==> config.mk <==
export PLATFORM = ihp-sg13g2
export DESIGN_NAME = id_decode_stage
export DESIGN_NICKNAME = d
export VERILOG_FILES = /design/src/rtl/id_decode_stage.sv
export SDC_FILE = /design/constraint.sdc
export NUM_CORES = 1
export LEC_CHECK = 0
export ABC_AREA = 1
export BUFFER_PORTS_ARGS = -buffer_cell sg13g2_buf_4
export CORE_ASPECT_RATIO = 1.2
export CORE_UTILIZATION = 30
export CTS_BUF_LIST = sg13g2_buf_2
export DETAILED_ROUTE_END_ITERATION = 16
export GPL_TIMING_DRIVEN = 0
export PLACE_DENSITY = 0.61
export SLEW_MARGIN = 15
export SYNTH_ARGS = -nofsm -noshare
export SYNTH_HDL_FRONTEND = slang
export SYNTH_SLANG_ARGS = --single-unit
==> constraint.sdc <==
create_clock -name clk -period 1.7 [get_ports clk]
set_input_delay 0.17 -clock clk [delete_from_list [all_inputs] [get_ports clk]]
set_output_delay 0.17 -clock clk [all_outputs]
set_load 0.01 [all_outputs]
==> src/rtl/id_decode_stage.sv <==
// id_decode_stage: IF->ID pipeline stage feeding the immediate generator.
// Accepts {pc, inst} on a valid/ready handshake, decodes the immediate format,
// and presents the result downstream through a 2-entry skid buffer (main + skid).
// Optional feature macro: DEC_ILLEGAL_EN (enables illegal-encoding detection on out_illegal).
module id_decode_stage #(
    parameter int          PC_W     = 32,
    parameter logic [31:0] NOP_INST = 32'h00000013
) (
    input  logic            clk,
    input  logic            rst,
    input  logic            flush,
    input  logic            in_valid,
    output logic            in_ready,
    input  logic [PC_W-1:0] in_pc,
    input  logic [31:0]     in_inst,
    output logic            out_valid,
    input  logic            out_ready,
    output logic [PC_W-1:0] out_pc,
    output logic [31:0]     out_inst,
    output logic [3:0]      out_imm_sel,
    output logic [4:0]      out_rd,
    output logic [4:0]      out_rs1,
    output logic [4:0]      out_rs2,
    output logic            out_illegal
);

    localparam logic [6:0] OPC_LUI    = 7'b0110111;
    localparam logic [6:0] OPC_AUIPC  = 7'b0010111;
    localparam logic [6:0] OPC_JAL    = 7'b1101111;
    localparam logic [6:0] OPC_JALR   = 7'b1100111;
    localparam logic [6:0] OPC_LOAD   = 7'b0000011;
    localparam logic [6:0] OPC_SYSTEM = 7'b1110011;
    localparam logic [6:0] OPC_BRANCH = 7'b1100011;
    localparam logic [6:0] OPC_STORE  = 7'b0100011;
    localparam logic [6:0] OPC_OPIMM  = 7'b0010011;
    localparam logic [6:0] OPC_OP     = 7'b0110011;
    localparam logic [6:0] OPC_MISC   = 7'b0001111;

    // Immediate format: [3]=unsigned, [2:0]=0 none,1 I,2 IS,3 S,4 B,5 U,6 J.
    // Unrecognised opcodes fall through to 0000.
    function automatic logic [3:0] decode_imm_sel(input logic [31:0] inst);
        logic [3:0] sel;
        sel = 4'b0000;
        case (inst[6:0])
            OPC_LUI, OPC_AUIPC:               sel = 4'b0101;
            OPC_JAL:                          sel = 4'b0110;
            OPC_JALR, OPC_LOAD, OPC_SYSTEM:   sel = 4'b0001;
            OPC_BRANCH:                       sel = 4'b0100;
            OPC_STORE:                        sel = 4'b0011;
            OPC_OPIMM: begin
                case (inst[14:12])
                    3'b001, 3'b101: sel = 4'b0010;   // shifts use shamt form
                    3'b011:         sel = 4'b1001;   // SLTIU compares unsigned
                    default:        sel = 4'b0001;
                endcase
            end
            default:                          sel = 4'b0000;
        endcase
        return sel;
    endfunction

`ifdef DEC_ILLEGAL_EN
    // Every recognised opcode ends in 2'b11, so an opcode match also covers inst[1:0].
    function automatic logic decode_illegal(input logic [31:0] inst);
        logic ill;
        ill = 1'b1;
        case (inst[6:0])
            OPC_LUI, OPC_AUIPC, OPC_JAL, OPC_JALR, OPC_LOAD, OPC_SYSTEM,
            OPC_BRANCH, OPC_STORE, OPC_OPIMM, OPC_OP, OPC_MISC: ill = 1'b0;
            default: ill = 1'b1;
        endcase
        return ill;
    endfunction
`endif

    // Skid entry
    logic            skid_valid;
    logic [PC_W-1:0] skid_pc;
    logic [31:0]     skid_inst;
    logic [3:0]      skid_imm_sel;

    logic [3:0]      in_imm_sel;
    logic            acc;
    logic            adv;
    logic            skid_load;

`ifdef DEC_ILLEGAL_EN
    logic            in_illegal;
    logic            skid_illegal;
    logic            main_illegal;
    assign out_illegal = main_illegal;
`else
    assign out_illegal = 1'b0;
`endif

    // Decode the entry being loaded, plus handshake qualifiers
    always_comb begin
        in_imm_sel = decode_imm_sel(in_inst);
`ifdef DEC_ILLEGAL_EN
        in_illegal = decode_illegal(in_inst);
`endif
        acc       = in_valid & in_ready;
        adv       = ~out_valid | out_ready;
        skid_load = acc & (~adv | skid_valid);
    end

    // Ready depends only on registered state: stop accepting once the skid entry is occupied
    assign in_ready = ~skid_valid;

    // Register indices are fixed fields of the held instruction
    assign out_rd  = out_inst[11:7];
    assign out_rs1 = out_inst[19:15];
    assign out_rs2 = out_inst[24:20];

    // Main entry and both valid bits: reset/flush first, then advance/fill/stall
    always_ff @(posedge clk) begin
        if (rst) begin
            out_valid   <= 1'b0;
            skid_valid  <= 1'b0;
            out_pc      <= '0;
            out_inst    <= NOP_INST;
            out_imm_sel <= 4'b0000;
`ifdef DEC_ILLEGAL_EN
            main_illegal <= 1'b0;
`endif
        end else if (flush) begin
            out_valid   <= 1'b0;
            skid_valid  <= 1'b0;
            out_inst    <= NOP_INST;
            out_imm_sel <= 4'b0000;
`ifdef DEC_ILLEGAL_EN
            main_illegal <= 1'b0;
`endif
        end else if (adv) begin
            if (skid_valid) begin
                out_valid   <= 1'b1;
                out_pc      <= skid_pc;
                out_inst    <= skid_inst;
                out_imm_sel <= skid_imm_sel;
`ifdef DEC_ILLEGAL_EN
                main_illegal <= skid_illegal;
`endif
                skid_valid  <= acc;
            end else if (acc) begin
                out_valid   <= 1'b1;
                out_pc      <= in_pc;
                out_inst    <= in_inst;
                out_imm_sel <= in_imm_sel;
`ifdef DEC_ILLEGAL_EN
                main_illegal <= in_illegal;
`endif
            end else begin
                out_valid   <= 1'b0;
            end
        end else if (acc) begin
            skid_valid  <= 1'b1;
        end
    end

    // Skid payload: captured whenever the incoming entry cannot go straight to main
    always_ff @(posedge clk) begin
        if (!flush && skid_load) begin
            skid_pc      <= in_pc;
            skid_inst    <= in_inst;
            skid_imm_sel <= in_imm_sel;
`ifdef DEC_ILLEGAL_EN
            skid_illegal <= in_illegal;
`endif
        end
    end

endmodule

== Yosys cells after proc, flatten, opt, wreduce, memory -nomap -nowiden ==
Index checks and enable logic that the tools add are counted.

* Equal/unequal tests: 12
* Mux-type cells: 13
* Bitwise operators: 8
* Reduce and logical (&&, ||, !) cells: 10

{| class="wikitable"
|+ Operators with widths
! kind !! number
|-
| $mux W32 || 4
|-
| $eq A7 B7 Y1 const B || 4
|-
| $pmux W4 S6 || 1
|-
| $eq A7 B5 Y1 const B || 2
|-
| $eq A7 B6 Y1 const B || 2
|-
| $mux W4 || 2
|-
| $pmux W4 S2 || 1
|-
| $eq A7 B2 Y1 const B || 1
|-
| $reduce_or A2 Y1 || 3
|-
| $mux W1 || 5
|-
| $not A1 Y1 || 4
|-
| $reduce_bool A2 Y1 || 2
|-
| $eq A3 B1 Y1 const B || 1
|-
| $eq A3 B2 Y1 const B || 1
|-
| $eq A3 B3 Y1 const B || 1
|-
| $reduce_and A3 Y1 || 1
|-
| $reduce_or A3 Y1 || 1
|-
| $and A1 B1 Y1 || 2
|-
| $or A1 B1 Y1 || 2
|-
| $reduce_and A2 Y1 || 1
|-
| $logic_and A1 B1 Y1 || 1
|-
| $logic_not A1 Y1 || 1
|}

* Bits in registers: 138
* Input port bits: 69
* Output and inout port bits: 86
* Logic and storage cells: 51

== Logic depth before layout (Yosys ltp) ==
Gate-level depths: netlist of run 1.

* Depth in word-level cells: 6
* Depth in mapped cells: 10
* Gate-level depth less buffers: 9

== Least setup slack after synthesis of run 1 ==
OpenSTA, ideal clock, no wires.

* Kind: register to register
* Start: reg skid_valid
* End: reg out_pc[14]
* Library setup time: 0.131 ns
* Arrival time: 0.887 ns
* Data required time: 1.569 ns
* Setup slack: 0.682 ns
* Stages on the path, launching flop included: 11
* Buffers on the path: 3
* Clock period less this slack: 1.018 ns
* Cell sequence: dfrbpq_1 > buf_8 > nor2_2 > nor2_2 > buf_8 > inv_4 > nor2_2 > inv_4 > buf_8 > nor2_2 > nor3_2

* Word-level cells in the longest chain between the ends: 4
* Elaborated cells between the ends (all ways): 5
* Those cells by class: mux (1); bitwise (2); reduce/logical (2)

{| class="wikitable"
|+ Ends and longest elaborated chain
! element !! RTL line !! RTL
|-
| start, declared || 77 || <nowiki>logic skid_valid;</nowiki>
|-
| start signal, assigned || 119 || <nowiki>skid_valid <= 1'b0;</nowiki>
|-
| start signal, assigned || 128 || <nowiki>skid_valid <= 1'b0;</nowiki>
|-
| start signal, assigned || 143 || <nowiki>skid_valid <= acc;</nowiki>
|-
| $not A1 Y1 || 108 || <nowiki>assign in_ready = ~skid_valid;</nowiki>
|-
| $and A1 B1 Y1 || 102 || <nowiki>acc = in_valid & in_ready;</nowiki>
|-
| $reduce_bool A2 Y1 (no line) || - ||
|-
| $reduce_and A3 Y1 (no line) || - ||
|-
| end signal, assigned || 137 || <nowiki>out_pc <= skid_pc;</nowiki>
|-
| end signal, assigned || 146 || <nowiki>out_pc <= in_pc;</nowiki>
|-
| end, declared || 18 || <nowiki>output logic [PC_W-1:0] out_pc,</nowiki>
|}

Several ways; a longest one is shown, not always the timed one.
A chain may end at the register's enable or synchronous reset.

== Worst setup path after layout of run 1 ==
* Start: reg skid_valid
* End: reg skid_pc[6]

* Word-level cells in the longest chain between the ends: 4
* Elaborated cells between the ends (all ways): 5
* Those cells by class: bitwise (4); reduce/logical (1)

{| class="wikitable"
|+ Ends and longest elaborated chain
! element !! RTL line !! RTL
|-
| $not A1 Y1 || 108 ||
|-
| $and A1 B1 Y1 || 102 ||
|-
| $and A1 B1 Y1 * || 104 || <nowiki>skid_load = acc & (~adv | skid_valid);</nowiki>
|-
| $logic_and A1 B1 Y1 * || 162 || <nowiki>if (!flush && skid_load) begin</nowiki>
|-
| end signal, assigned || 163 || <nowiki>skid_pc <= in_pc;</nowiki>
|-
| end, declared || 78 || <nowiki>logic [PC_W-1:0] skid_pc;</nowiki>
|}

Mark *: on every way between the ends. The rest lies on a longest branch, timed or not.

==> qor.csv, run 1 <==
stage;metric;value;unit
routing;vias;5882;
clock_network;clock_path_buffers;3;
layout;fin_nets;1232;
clock_network;cts_max_level;5;
worst_setup_path;crit_fanout;8;
pwr;vdd_drop_max;6.05;mV
synth;syn_inst;708;
layout;drive_above_1_share;0.249;
clock_network;clock_sinks;138;
routing;wl_metal4;380;µm
worst_setup_path;path_buf_inv;7;
die;rows;57;
sta;skew;0.0222;ns
synth;synth_warnings;1;
pwr;power;7240;µW
synth;syn_area;0.0121;mm²
pwr;power.density;420;mW/mm²
global_routing;grt_max_degree;17;
clock_network;insertion_delay;0.43;ns
outcome;violations;fanout limit;
sta;period_share;0.921;
synth;yosysSeqAreaShare;0.561;
flow_run;cap_violations;0;
routing;wirelength;29.3;mm
synth;yosys-top-cells-area;dfrbpq_1 56%, o21ai_1 8.4%, nand2_1 5.5%;
clock_network;cts_tree;built;
pwr;leakage;1.49;µW
routing;viasPerCell;5.02;
routing;drt-metal2-wl;16.7;mm
worst_setup_path;cp_data_arrival_time;1.85;ns
die;die_area;0.0555;mm²
synth;synth_largest_area_cell;dfrbpq_1;
global_routing;globalRouteTotalUtil;0.0712;
worst_setup_path;cpMostUsedCell;buf_2;
sta;setup_viol;0;
sta;setup_ws;0.134;ns
global_routing;overflow;0;
layout;antenna_cells;0;
clock_network;cts_root_buf;buf_2;
clock_network;clk_pin_slew;0.05;ns
die;pin_count;155;
worst_setup_path;slowest_stage;dfrbpq_1;
synth;ys_seq_elements;138;
layout;area_growth;43.0;%
die;die_w;218;µm
sta;fin_crit;1.57;ns
sta;drv_slew;0;
routing;post_drt_wl_per_cell;25.0;µm
die;die_y;255;µm
global_routing;antenna_found_initial;0;
worst_setup_path;max_stage_delay;0.19;ns
global_routing;first_global_vias;6360;
sta;fin_hold_ws;0.0785;ns
min_path;hold_path.class;in -> reg;
worst_setup_path;required;1.98;ns
routing;dr_wl_metal3;12.2;mm
place;dpl.hpwl;22.9;mm
worst_setup_path;worst_setup_path_end_kind;flip-flop;
global_routing;grt_pass1_wl;44.8;mm
sta;final_hold_viol_count;0;
synth;synth_area_per_cell;17.0;µm²
routing;drc;0;
sta;tightest_slew;0.281;ns
synth;synth_cell_types;21;
die;initial_core_util;0.307;
place;place.port_buffers;152;
place;gp_congestion;0.503;
die;design.core.area;0.0393;mm²
die;taps;0;
place;placed_area;0.0156;mm²
worst_setup_path;critPathLaunchType;flip-flop;
sta;drv_fanout;1;
sta;slew_headroom;0.888;
sta;rsz0062_at_grt;false;
clock_network;numCtsBuffers;49;
place;place_ws;-0.0298;ns
worst_setup_path;crit_family;buffers and inverters;
sta;fmax;638;MHz
synth;synth_top_area_frac;0.561;
routing;firstDrtPassIters;4;
routing;ant_nets;0;
routing;drtIter0Drc;224;
worst_setup_path;crit_type;reg -> reg;
outcome;status;finished with violations;
layout;fin_area;0.0172;mm²
worst_setup_path;worstPathCellList;buf_8 > buf_1 > nor3_1 > nand2_1 > buf_2 > buf_4 > buf_2 > buf_2 > buf_1 > o21ai_1;
stage by stage:
step	setup TNS, ns	utilization	instances
detailed placement	-0.186	0.397	1042
CTS	0	0.437	1168
global placement	0	0.388	997
finish	0	0.439	1171
floorplan	0	-	845
global route	0	0.439	1171
sequential cells by signal, summed over array words and instances (netlist names):
| signal | cells |
|---|---|
| out_pc | 32 |
| out_imm_sel | 4 |
| out_valid | 1 |
| out_inst | 32 |
| skid_imm_sel | 4 |
| skid_inst | 32 |
| skid_pc | 32 |
| skid_valid | 1 |
logic make-up after synthesis:
family / after synthesis / share of synthesized area
AO/OA/AOI/OAI: 182 / 0.137
flip-flops: 138 / 0.561
multiplexers: 27 / 0.0406
AND/OR/NAND/NOR: 242 / 0.184
buffers and inverters: 117 / 0.0764
other: 2 / 0.00120
area by class of cell:
class / count / area [µm²]
multi-input combinational: 451 / 4360
sequential: 138 / 6760
fill: 2401 / 22100
clock inverter: 10 / 54.4
clock buffer: 49 / 445
tie: 139 / 1010
buffer: 65 / 628
timing repair buffer: 267 / 3690
inverter: 52 / 296
cell usage in the layout (no fill, tap or decap):
cell type and count:
buf_2 63, inv_4 2, tielo 1, nor4_1 1, buf_8 9, nor2b_1 27, tiehi 138, nand3_1 6
inv_2 1, nor3_2 30, nor3_1 4, o21ai_1 112, buf_4 154, nor2_1 49, dlygate4sd3_1 68, nand2_1 92
mux2_1 27, inv_1 59, buf_1 87, a21oi_1 70, dfrbpq_1 138, nor2_2 33
report_power, final:
part	switching (µW)	internal, µW
logic	380	462
registers	125	4860
clock network	833	584
metal layers:
layer   part of all wire  vias up  GRT usage
Metal1                 -     3185          -
Metal2              0.57     2642      0.184
Metal3              0.42       55      0.108
Metal4             0.013        0    0.00103
Metal5                 0        -          0
tightest hold or removal path, stage by stage:
cell and delay (ns):
buf_4 0.07, nor2_2 0.04, buf_8 0.08, nor2_1 0.06, nor3_1 0.05
synth_stat cells (all sizes together):
library cell	count
nand2	92
nor4	1
o21ai	112
nor2	82
nand3	6
tielo	1
dfrbpq	138
a21oi	70
mux2	27
nor2b	27
buf	65
inv	52
nor3	34
tiehi	1
worst paths after layout:
check / depth (start not counted) / endpoint / from / slack, ns
worst max-delay path: 10 / skid_pc[6]$_DFFE_PP_ / skid_valid$_SDFFE_PP0P_ / 0.13
worst min-delay path: 5 / out_pc[30]$_SDFFE_PP0P_ / flush / 0.08
worst max register to register: 10 / skid_pc[6]$_DFFE_PP_ / skid_valid$_SDFFE_PP0P_ / 0.13
worst min register to register: 2 / skid_pc[1]$_DFFE_PP_ / skid_pc[1]$_DFFE_PP_ / 0.30
what timing repair did:
| action | CTS | global route |
|---|---|---|
| pin swaps | 0 | 1 |
| hold buffers | 67 | 1 |
| setup endpoints to repair | 24 | 44 |
| resized for setup | 2 | 5 |
| hold endpoints to repair | 91 | 2 |
| setup buffers | 0 | 2 |
No activity file was read; power rests on OpenSTA's default activity.
==> run 2: changes to the inputs <==
SETUP_SLACK_MARGIN = 0.3   (was not set)
==> run 2 against run 1 <==
Net effect: the flow still finishes with violations (fanout limit); global-route usage barely moved; count of clock-buffer cells in the layout did not move; core utilization rose by 0.36 points; via count rose by 0.70%; combinational power rose by 0.8%; largest cell class unchanged; routed wire length rose by 0.34%; sequential cell count did not move; hold slack got worse by 0.0067 ns; critical path depth fell by 2; first-iteration DRC count rose by 0.89%; clock skew barely moved; total power rose by 0.16%.
==> qor.csv, run 2 (synthesized netlist as in run 1, its figures left out) <==
stage;metric;value;unit;change
worst_setup_path;max_stage_delay;0.27;ns;was 0.19 ns
worst_setup_path;cpMostUsedCell;buf_4;;was buf_2
pwr;power.density;417;mW/mm²;was 420 mW/mm²
worst_setup_path;worst_setup_path_end_kind;flip-flop;;unchanged
clock_network;numCtsBuffers;49;;unchanged
sta;rsz0062_at_grt;false;;unchanged
sta;fin_hold_ws;0.0718;ns;was 0.0785 ns
routing;drtIter0Drc;226;;was 224
worst_setup_path;ff2ff_setup_slack;0.38;ns;was 0.13 ns
routing;dr_wl_metal3;12.3;mm;was 12.2 mm
layout;fin_nets;1231;;was 1232
worst_setup_path;path_buf_inv;5;;was 7
outcome;status;finished with violations;;unchanged
sta;drv_slew;0;;unchanged
pwr;power_frac_clock;0.196;;about the same
routing;vias;5923;;was 5882
worst_setup_path;worstPathCellList;buf_8 > buf_4 > nor3_1 > nand2_1 > buf_4 > buf_2 > buf_1 > mux2_1;;was buf_8 > buf_1 > nor3_1 > nand2_1 > buf_2 > buf_4 > buf_2 > buf_2 > buf_1 > o21ai_1
worst_setup_path;crit_family;buffers and inverters;;unchanged
worst_setup_path;r2r_cells;8;;was 10
die;taps;0;;unchanged
worst_setup_path;cp_data_arrival_time;1.63;ns;was 1.85 ns
global_routing;globalRouteTotalUtil;0.0711;;was 0.0712
routing;drt-metal2-wl;16.5;mm;was 16.7 mm
place;place.port_buffers;152;;unchanged
sta;fin_crit;1.32;ns;was 1.57 ns
pwr;power.switching;1340;µW;about the same
global_routing;overflow;0;;unchanged
place;dpl.hpwl;22.9;mm;unchanged
pwr;p_seq_frac;0.687;;was 0.688
clock_network;cts_max_level;5;;unchanged
clock_network;cts_tree;built;;unchanged
clock_network;clk_pin_slew;0.05;ns;about the same
sta;tightest_slew;0.278;ns;was 0.281 ns
min_path;holdPathStages;5;;unchanged
min_path;hp-start;flush;;unchanged
global_routing;antenna_found_initial;0;;unchanged
clock_network;cts_root_buf;buf_2;;unchanged
sta;skew;0.0226;ns;was 0.0222 ns
flow_run;cap_violations;0;;unchanged
sta;setup-tns-final;0;ns;unchanged
global_routing;grt_pass1_wl;44.7;mm;was 44.8 mm
sta;fmax;757;MHz;was 638 MHz
pwr;leakage;1.48;µW;was 1.49 µW
routing;wl_metal4;551;µm;was 380 µm
clock_network;clock_sinks;138;;unchanged
place;gp_congestion;0.503;;unchanged
routing;drc;0;;unchanged
sta;slew_headroom;0.889;;was 0.888
sta;final_hold_viol_count;0;;unchanged
die;design.core.area;0.0393;mm²;unchanged
layout;fill_cells;2386;;was 2401
layout;final_common_cell;buf_4;;unchanged
worst_setup_path;reg2reg_from;skid_valid$_SDFFE_PP0P_;;unchanged
place;placed_area;0.0156;mm²;unchanged
sta;period_share;0.777;;was 0.921
die;initial_core_util;0.307;;unchanged
die;die_y;255;µm;unchanged
die;die_w;218;µm;unchanged
outcome;violations;fanout limit;;unchanged
routing;ant_nets;0;;unchanged
die;pin_count;155;;unchanged
die;rows;57;;unchanged
die;die_area;0.0555;mm²;unchanged
global_routing;grt_max_degree;17;;unchanged
layout;antenna_cells;0;;unchanged
routing;post_drt_wl_per_cell;25.1;µm;was 25.0 µm
worst_setup_path;r2r-end;skid_inst[30]$_DFFE_PP_;;was skid_pc[6]$_DFFE_PP_
clock_network;insertion_delay;0.43;ns;about the same
layout;layout_common_cells;165 x buf_4, 138 x tiehi, 137 x dfrbpq_1;;was 154 x buf_4, 138 x dfrbpq_1, 138 x tiehi
layout;fin_area;0.0174;mm²;was 0.0172 mm²
worst_setup_path;required;2.00;ns;was 1.98 ns
min_path;hold_path.class;in -> reg;;unchanged
layout;area_growth;44.2;%;was 43.0%
pwr;intPower;5910;µW;was 5900 µW
min_path;worstHoldEndpoint;out_pc[0]$_SDFFE_PP0P_;;was out_pc[30]$_SDFFE_PP0P_
routing;viasPerCell;5.06;;was 5.02
routing;wirelength;29.4;mm;was 29.3 mm
routing;firstDrtPassIters;4;;unchanged
global_routing;first_global_vias;6364;;was 6360
pwr;vdd_drop_max;7.27;mV;was 6.05 mV
sta;setup_viol;0;;unchanged
layout;fin_util;0.442;;was 0.439
worst_setup_path;slowest_stage;buf_1;;was dfrbpq_1
pwr;pwr-share-comb;0.117;;was 0.116
worst_setup_path;crit_fanout;8;;unchanged
layout;drive_above_1_share;0.268;;was 0.249
pwr;swShare;0.185;;about the same
worst_setup_path;critPathLaunchType;flip-flop;;unchanged
sta;drv_fanout;1;;unchanged
worst_setup_path;crit_type;reg -> reg;;unchanged
clock_network;clock_path_buffers;3;;unchanged
## run 2: changes by cell type in the layout (fill, tap and decap cells not counted)
cell	change
buf_4	+11
dfrbpq_2	+1
buf_8	+3
dfrbpq_1	-1
inv_1	-1
inv_4	+1
buf_1	-21
buf_2	+6
## run 2: per-stage QoR
stage	setup WS, ns	total power (µW)	cells
after floorplan	0.682	5430	845
after global placement	0.490	5740	997
after detailed placement	-0.0298	5780	1042
after CTS	0.275	7270	1169
after global routing	0.298	7550	1170
final	0.379	7250	1170
## run 2: worst register-to-register path, stage by stage (launching register included)
cell and delay [ns]:
dfrbpq_2 0.20, buf_8 0.07, buf_4 0.11, nor3_1 0.05, nand2_1 0.04, buf_4 0.12
buf_2 0.14, buf_1 0.27, mux2_1 0.22
## run 2: how the worst max path moves through the flow
stage | from | end | slack, ns | cells after the start
after floorplan | skid_valid$_SDFFE_PP0P_ | out_pc[14]$_SDFFE_PP0P_ | 0.68 | 10
after global placement | out_valid$_SDFFE_PP0P_ | skid_imm_sel[2]$_DFFE_PP_ | 0.49 | 6
after detailed placement | skid_valid$_SDFFE_PP0P_ | skid_inst[6]$_DFFE_PP_ | -0.03 | 10
after CTS | skid_valid$_SDFFE_PP0P_ | in_ready | 0.28 | 6
after global routing | skid_valid$_SDFFE_PP0P_ | out_pc[22]$_SDFFE_PP0P_ | 0.30 | 9
final | skid_valid$_SDFFE_PP0P_ | skid_inst[30]$_DFFE_PP_ | 0.38 | 8
## run 2: routing by layer
metal   GRT usage  share of wire
Metal4    0.00103          0.019
Metal2      0.184           0.56
Metal5          0              0
Metal3      0.108           0.42
## run 2: layout make-up
class,count,area (µm²),area share
Buffer,65,651,0.0375
Clock buffer,49,445,0.0256
Clock inverter,10,54.4,0.00313
Inverter,52,301,0.0173
Multi-Input combinational cell,451,4360,0.251
Sequential cell,138,6760,0.389
Tie cell,139,1010,0.0580
Timing Repair Buffer,266,3800,0.218
## run 2: power groups by stage
stage | Combinational (µW) | Sequential (µW) | Clock, µW
2_1_floorplan | 394 | 5030 | 0
3_3_place_gp | 702 | 5040 | 0
3_5_place_dp | 731 | 5050 | 0
4_1_cts | 846 | 4980 | 1450
5_1_grt | 939 | 5000 | 1620
6_report | 850 | 4980 | 1420
## run 2: what timing repair did
item	in CTS	in global routing
endpoints found under the setup margin	110	86
pin swaps	2	2
hold buffers	67	1
endpoints found under the hold margin	91	2
gates resized for setup	28	18
setup buffers	1	0
==> run 3: changes to the inputs <==
PLACE_DENSITY = 0.63   (was 0.61)
clock period = 1.2 ns   (was 1.7 ns; I/O delays follow)
==> run 3 against run 2 <==
Net effect: the run ends with hold timing, fanout limit unresolved; largest power group unchanged; critical endpoint is now skid_pc[3]$_DFFE_PP_; critical path depth is 2 higher; via count is 8.1% higher; combinational power is 100% higher.
==> qor.csv, run 3 (synthesized netlist as in run 1, its figures left out) <==
stage;metric;value;unit;change
routing;drtIter0Drc;295;;was 226
worst_setup_path;critPathLaunchType;flip-flop;;unchanged
layout;fin_nets;1325;;was 1231
layout;drive_above_1_share;0.377;;was 0.268
sta;period_share;0.975;;was 0.777
clock_network;cts_tree;built;;unchanged
place;gp_congestion;0.519;;was 0.503
routing;vias;6404;;was 5923
worst_setup_path;cpMostUsedCell;buf_16;;was buf_4
pwr;power.switching;2130;µW;was 1340 µW
pwr;power;10900;µW;was 7250 µW
global_routing;grt.busiest_layer;Metal2;;unchanged
place;dpl.hpwl;22.3;mm;was 22.9 mm
sta;setup_ws;0.0303;ns;was 0.379 ns
place;placedCellCount;1042;;unchanged
outcome;status;finished with violations;;unchanged
die;taps;0;;unchanged
layout;fin_util;0.544;;was 0.442
global_routing;globalRouteTotalUtil;0.0752;;was 0.0711
worst_setup_path;worstPathCellList;buf_8 > buf_16 > nor3_2 > nand2_2 > buf_8 > buf_16 > buf_16 > buf_16 > buf_16 > o21ai_1;;was buf_8 > buf_4 > nor3_1 > nand2_1 > buf_4 > buf_2 > buf_1 > mux2_1
routing;firstDrtPassIters;4;;unchanged
global_routing;grt_max_degree;17;;unchanged
sta;drv_slew;0;;unchanged
worst_setup_path;ff2ff_setup_slack;0.03;ns;was 0.38 ns
sta;fmax;855;MHz;was 757 MHz
place;place.port_buffers;152;;unchanged
worst_setup_path;r2r_cells;10;;was 8
die;rows;57;;unchanged
min_path;worstHoldEndpoint;out_valid$_SDFFE_PP0P_;;was out_pc[0]$_SDFFE_PP0P_
die;die_y;255;µm;unchanged
sta;fin_crit;1.17;ns;was 1.32 ns
routing;wirelength;32.9;mm;was 29.4 mm
min_path;hold_path.class;in -> reg;;unchanged
sta;tightest_slew;0.277;ns;was 0.278 ns
routing;drc;0;;unchanged
sta;fin_hold_ws;-0.0212;ns;was 0.0718 ns
pwr;power_frac_clock;0.194;;was 0.196
worst_setup_path;slowest_stage;dfrbpq_2;;was buf_1
die;die_w;218;µm;unchanged
worst_setup_path;required;1.49;ns;was 2.00 ns
global_routing;antenna_found_initial;0;;unchanged
routing;drt-metal2-wl;17.9;mm;was 16.5 mm
die;die_area;0.0555;mm²;unchanged
worst_setup_path;crit_family;buffers and inverters;;unchanged
clock_network;clk_pin_slew;0.08;ns;was 0.05 ns
sta;drv_fanout;1;;unchanged
outcome;violations;hold timing, fanout limit;;was fanout limit
worst_setup_path;worst_setup_path_end_kind;flip-flop;;unchanged
worst_setup_path;max_stage_delay;0.20;ns;was 0.27 ns
worst_setup_path;reg2reg_from;skid_valid$_SDFFE_PP0P_;;unchanged
min_path;hp-start;in_valid;;was flush
global_routing;metal3_usage;0.122;;was 0.108
die;pin_count;155;;unchanged
pwr;pwr-share-comb;0.156;;was 0.117
pwr;intPower;8810;µW;was 5910 µW
min_path;holdPathStages;4;;was 5
clock_network;cts_max_level;5;;unchanged
pwr;leakage;1.36;µW;was 1.48 µW
clock_network;cts_root_buf;buf_2;;unchanged
global_routing;gr-usage-metal4;0;;was 0.00103
global_routing;overflow;0;;unchanged
routing;viasPerCell;5.07;;was 5.06
worst_setup_path;crit_type;reg -> reg;;unchanged
pwr;power.density;512;mW/mm²;was 417 mW/mm²
sta;final_hold_viol_count;2;;was 0
routing;dr_wl_metal3;14.3;mm;was 12.3 mm
die;design.core.area;0.0393;mm²;unchanged
clock_network;clock_path_buffers;3;;unchanged
clock_network;clock_sinks;138;;unchanged
pwr;swShare;0.194;;was 0.185
sta;rsz0062_at_grt;true;;was false
place;place_ws;-0.509;ns;was -0.0298 ns
sta;slew_headroom;0.890;;was 0.889
clock_network;insertion_delay;0.45;ns;was 0.43 ns
layout;final_common_cell;tiehi;;was buf_4
worst_setup_path;path_buf_inv;7;;was 5
die;initial_core_util;0.307;;unchanged
layout;layout_common_cells;138 x tiehi, 116 x buf_8, 112 x o21ai_1;;was 165 x buf_4, 138 x tiehi, 137 x dfrbpq_1
routing;post_drt_wl_per_cell;26.0;µm;was 25.1 µm
flow_run;cap_violations;0;;unchanged
layout;fin_cells;1264;;was 1170
pwr;vdd_drop_max;7.07;mV;was 7.27 mV
routing;wl_metal4;635;µm;was 551 µm
global_routing;metal2_usage;0.186;;was 0.184
sta;setup_viol;0;;unchanged
layout;antenna_cells;0;;unchanged
global_routing;first_global_vias;6609;;was 6364
routing;ant_nets;0;;unchanged
pwr;p_seq_frac;0.651;;was 0.687
sta;skew;0.0360;ns;was 0.0226 ns
clock_network;numCtsBuffers;49;;unchanged
worst_setup_path;cp_data_arrival_time;1.46;ns;was 1.63 ns
layout;area_growth;77.4;%;was 44.2%
worst_setup_path;crit_fanout;8;;unchanged
global_routing;grt_pass1_wl;47.2;mm;was 44.7 mm
worst_setup_path;r2r-end;skid_pc[3]$_DFFE_PP_;;was skid_inst[30]$_DFFE_PP_
## run 3: cell types whose count changed in the layout (fill, tap and decap cells not counted), sizes merged
cell / before / now
buf: 312 / 406
## run 3: routing by layer
| layer | up-vias | part of all wire |
|---|---|---|
| Metal3 | 124 | 0.44 |
| Metal4 | 4 | 0.019 |
| Metal5 | - | 0.00064 |
| Metal2 | 2888 | 0.54 |
| Metal1 | 3388 | - |
## run 3: worst max-delay path by stage
stage,startpoint,end,slack (ns),cells past startpoint
after floorplan,skid_valid$_SDFFE_PP0P_,out_pc[14]$_SDFFE_PP0P_,0.18,10
after global placement,skid_valid$_SDFFE_PP0P_,out_pc[28]$_SDFFE_PP0P_,-0.03,10
after detailed placement,skid_valid$_SDFFE_PP0P_,skid_pc[17]$_DFFE_PP_,-0.51,10
after CTS,skid_valid$_SDFFE_PP0P_,in_ready,0.04,6
after global routing,skid_valid$_SDFFE_PP0P_,out_inst[22]$_SDFFE_PP0P_,-0.06,9
final,skid_valid$_SDFFE_PP0P_,skid_pc[3]$_DFFE_PP_,0.03,10
## run 3: tightest hold or removal path: cells and delay by family
family          cells  cell delay (ns)
compound gates      1             0.06
buf+inv             2             0.15
simple gates        1             0.07
## run 3: stage by stage
stage | setup TNS (ns) | area (µm²)
after floorplan | 0 | 13100
after global placement | -0.470 | 15300
after detailed placement | -36.52 | 15600
after CTS | 0 | 19600
after global routing | -0.591 | 21400
final | 0 | 21400
## run 3: area by class of cell
cell class	count	area [µm²]
Buffer	65	1400
Clock buffer	49	445
Clock inverter	10	54.4
Fill cell	2072	17900
Inverter	52	352
Multi-Input combinational cell	451	4460
Sequential cell	138	6890
Tie cell	139	1010
Timing Repair Buffer	360	6780
## run 3: power groups by stage
stage	clock network, µW	logic, µW	registers (µW)
4_1_cts	2140	1430	7060
5_1_grt	2410	1830	7140
2_1_floorplan	0	561	7130
3_5_place_dp	0	1030	7160
3_3_place_gp	0	995	7140
6_report	2120	1700	7120
## run 3: repair_timing
| item | 4_1_cts | 5_1_grt |
|---|---|---|
| pin swaps | 25 | 27 |
| hold buffers | 65 | 3 |
| cloned | 0 | 0 |
| endpoints found under the hold margin | 128 | 6 |
| setup buffers | 48 | 47 |
| gates resized for setup | 241 | 184 |
| endpoints found under the setup margin | 173 | 221 |
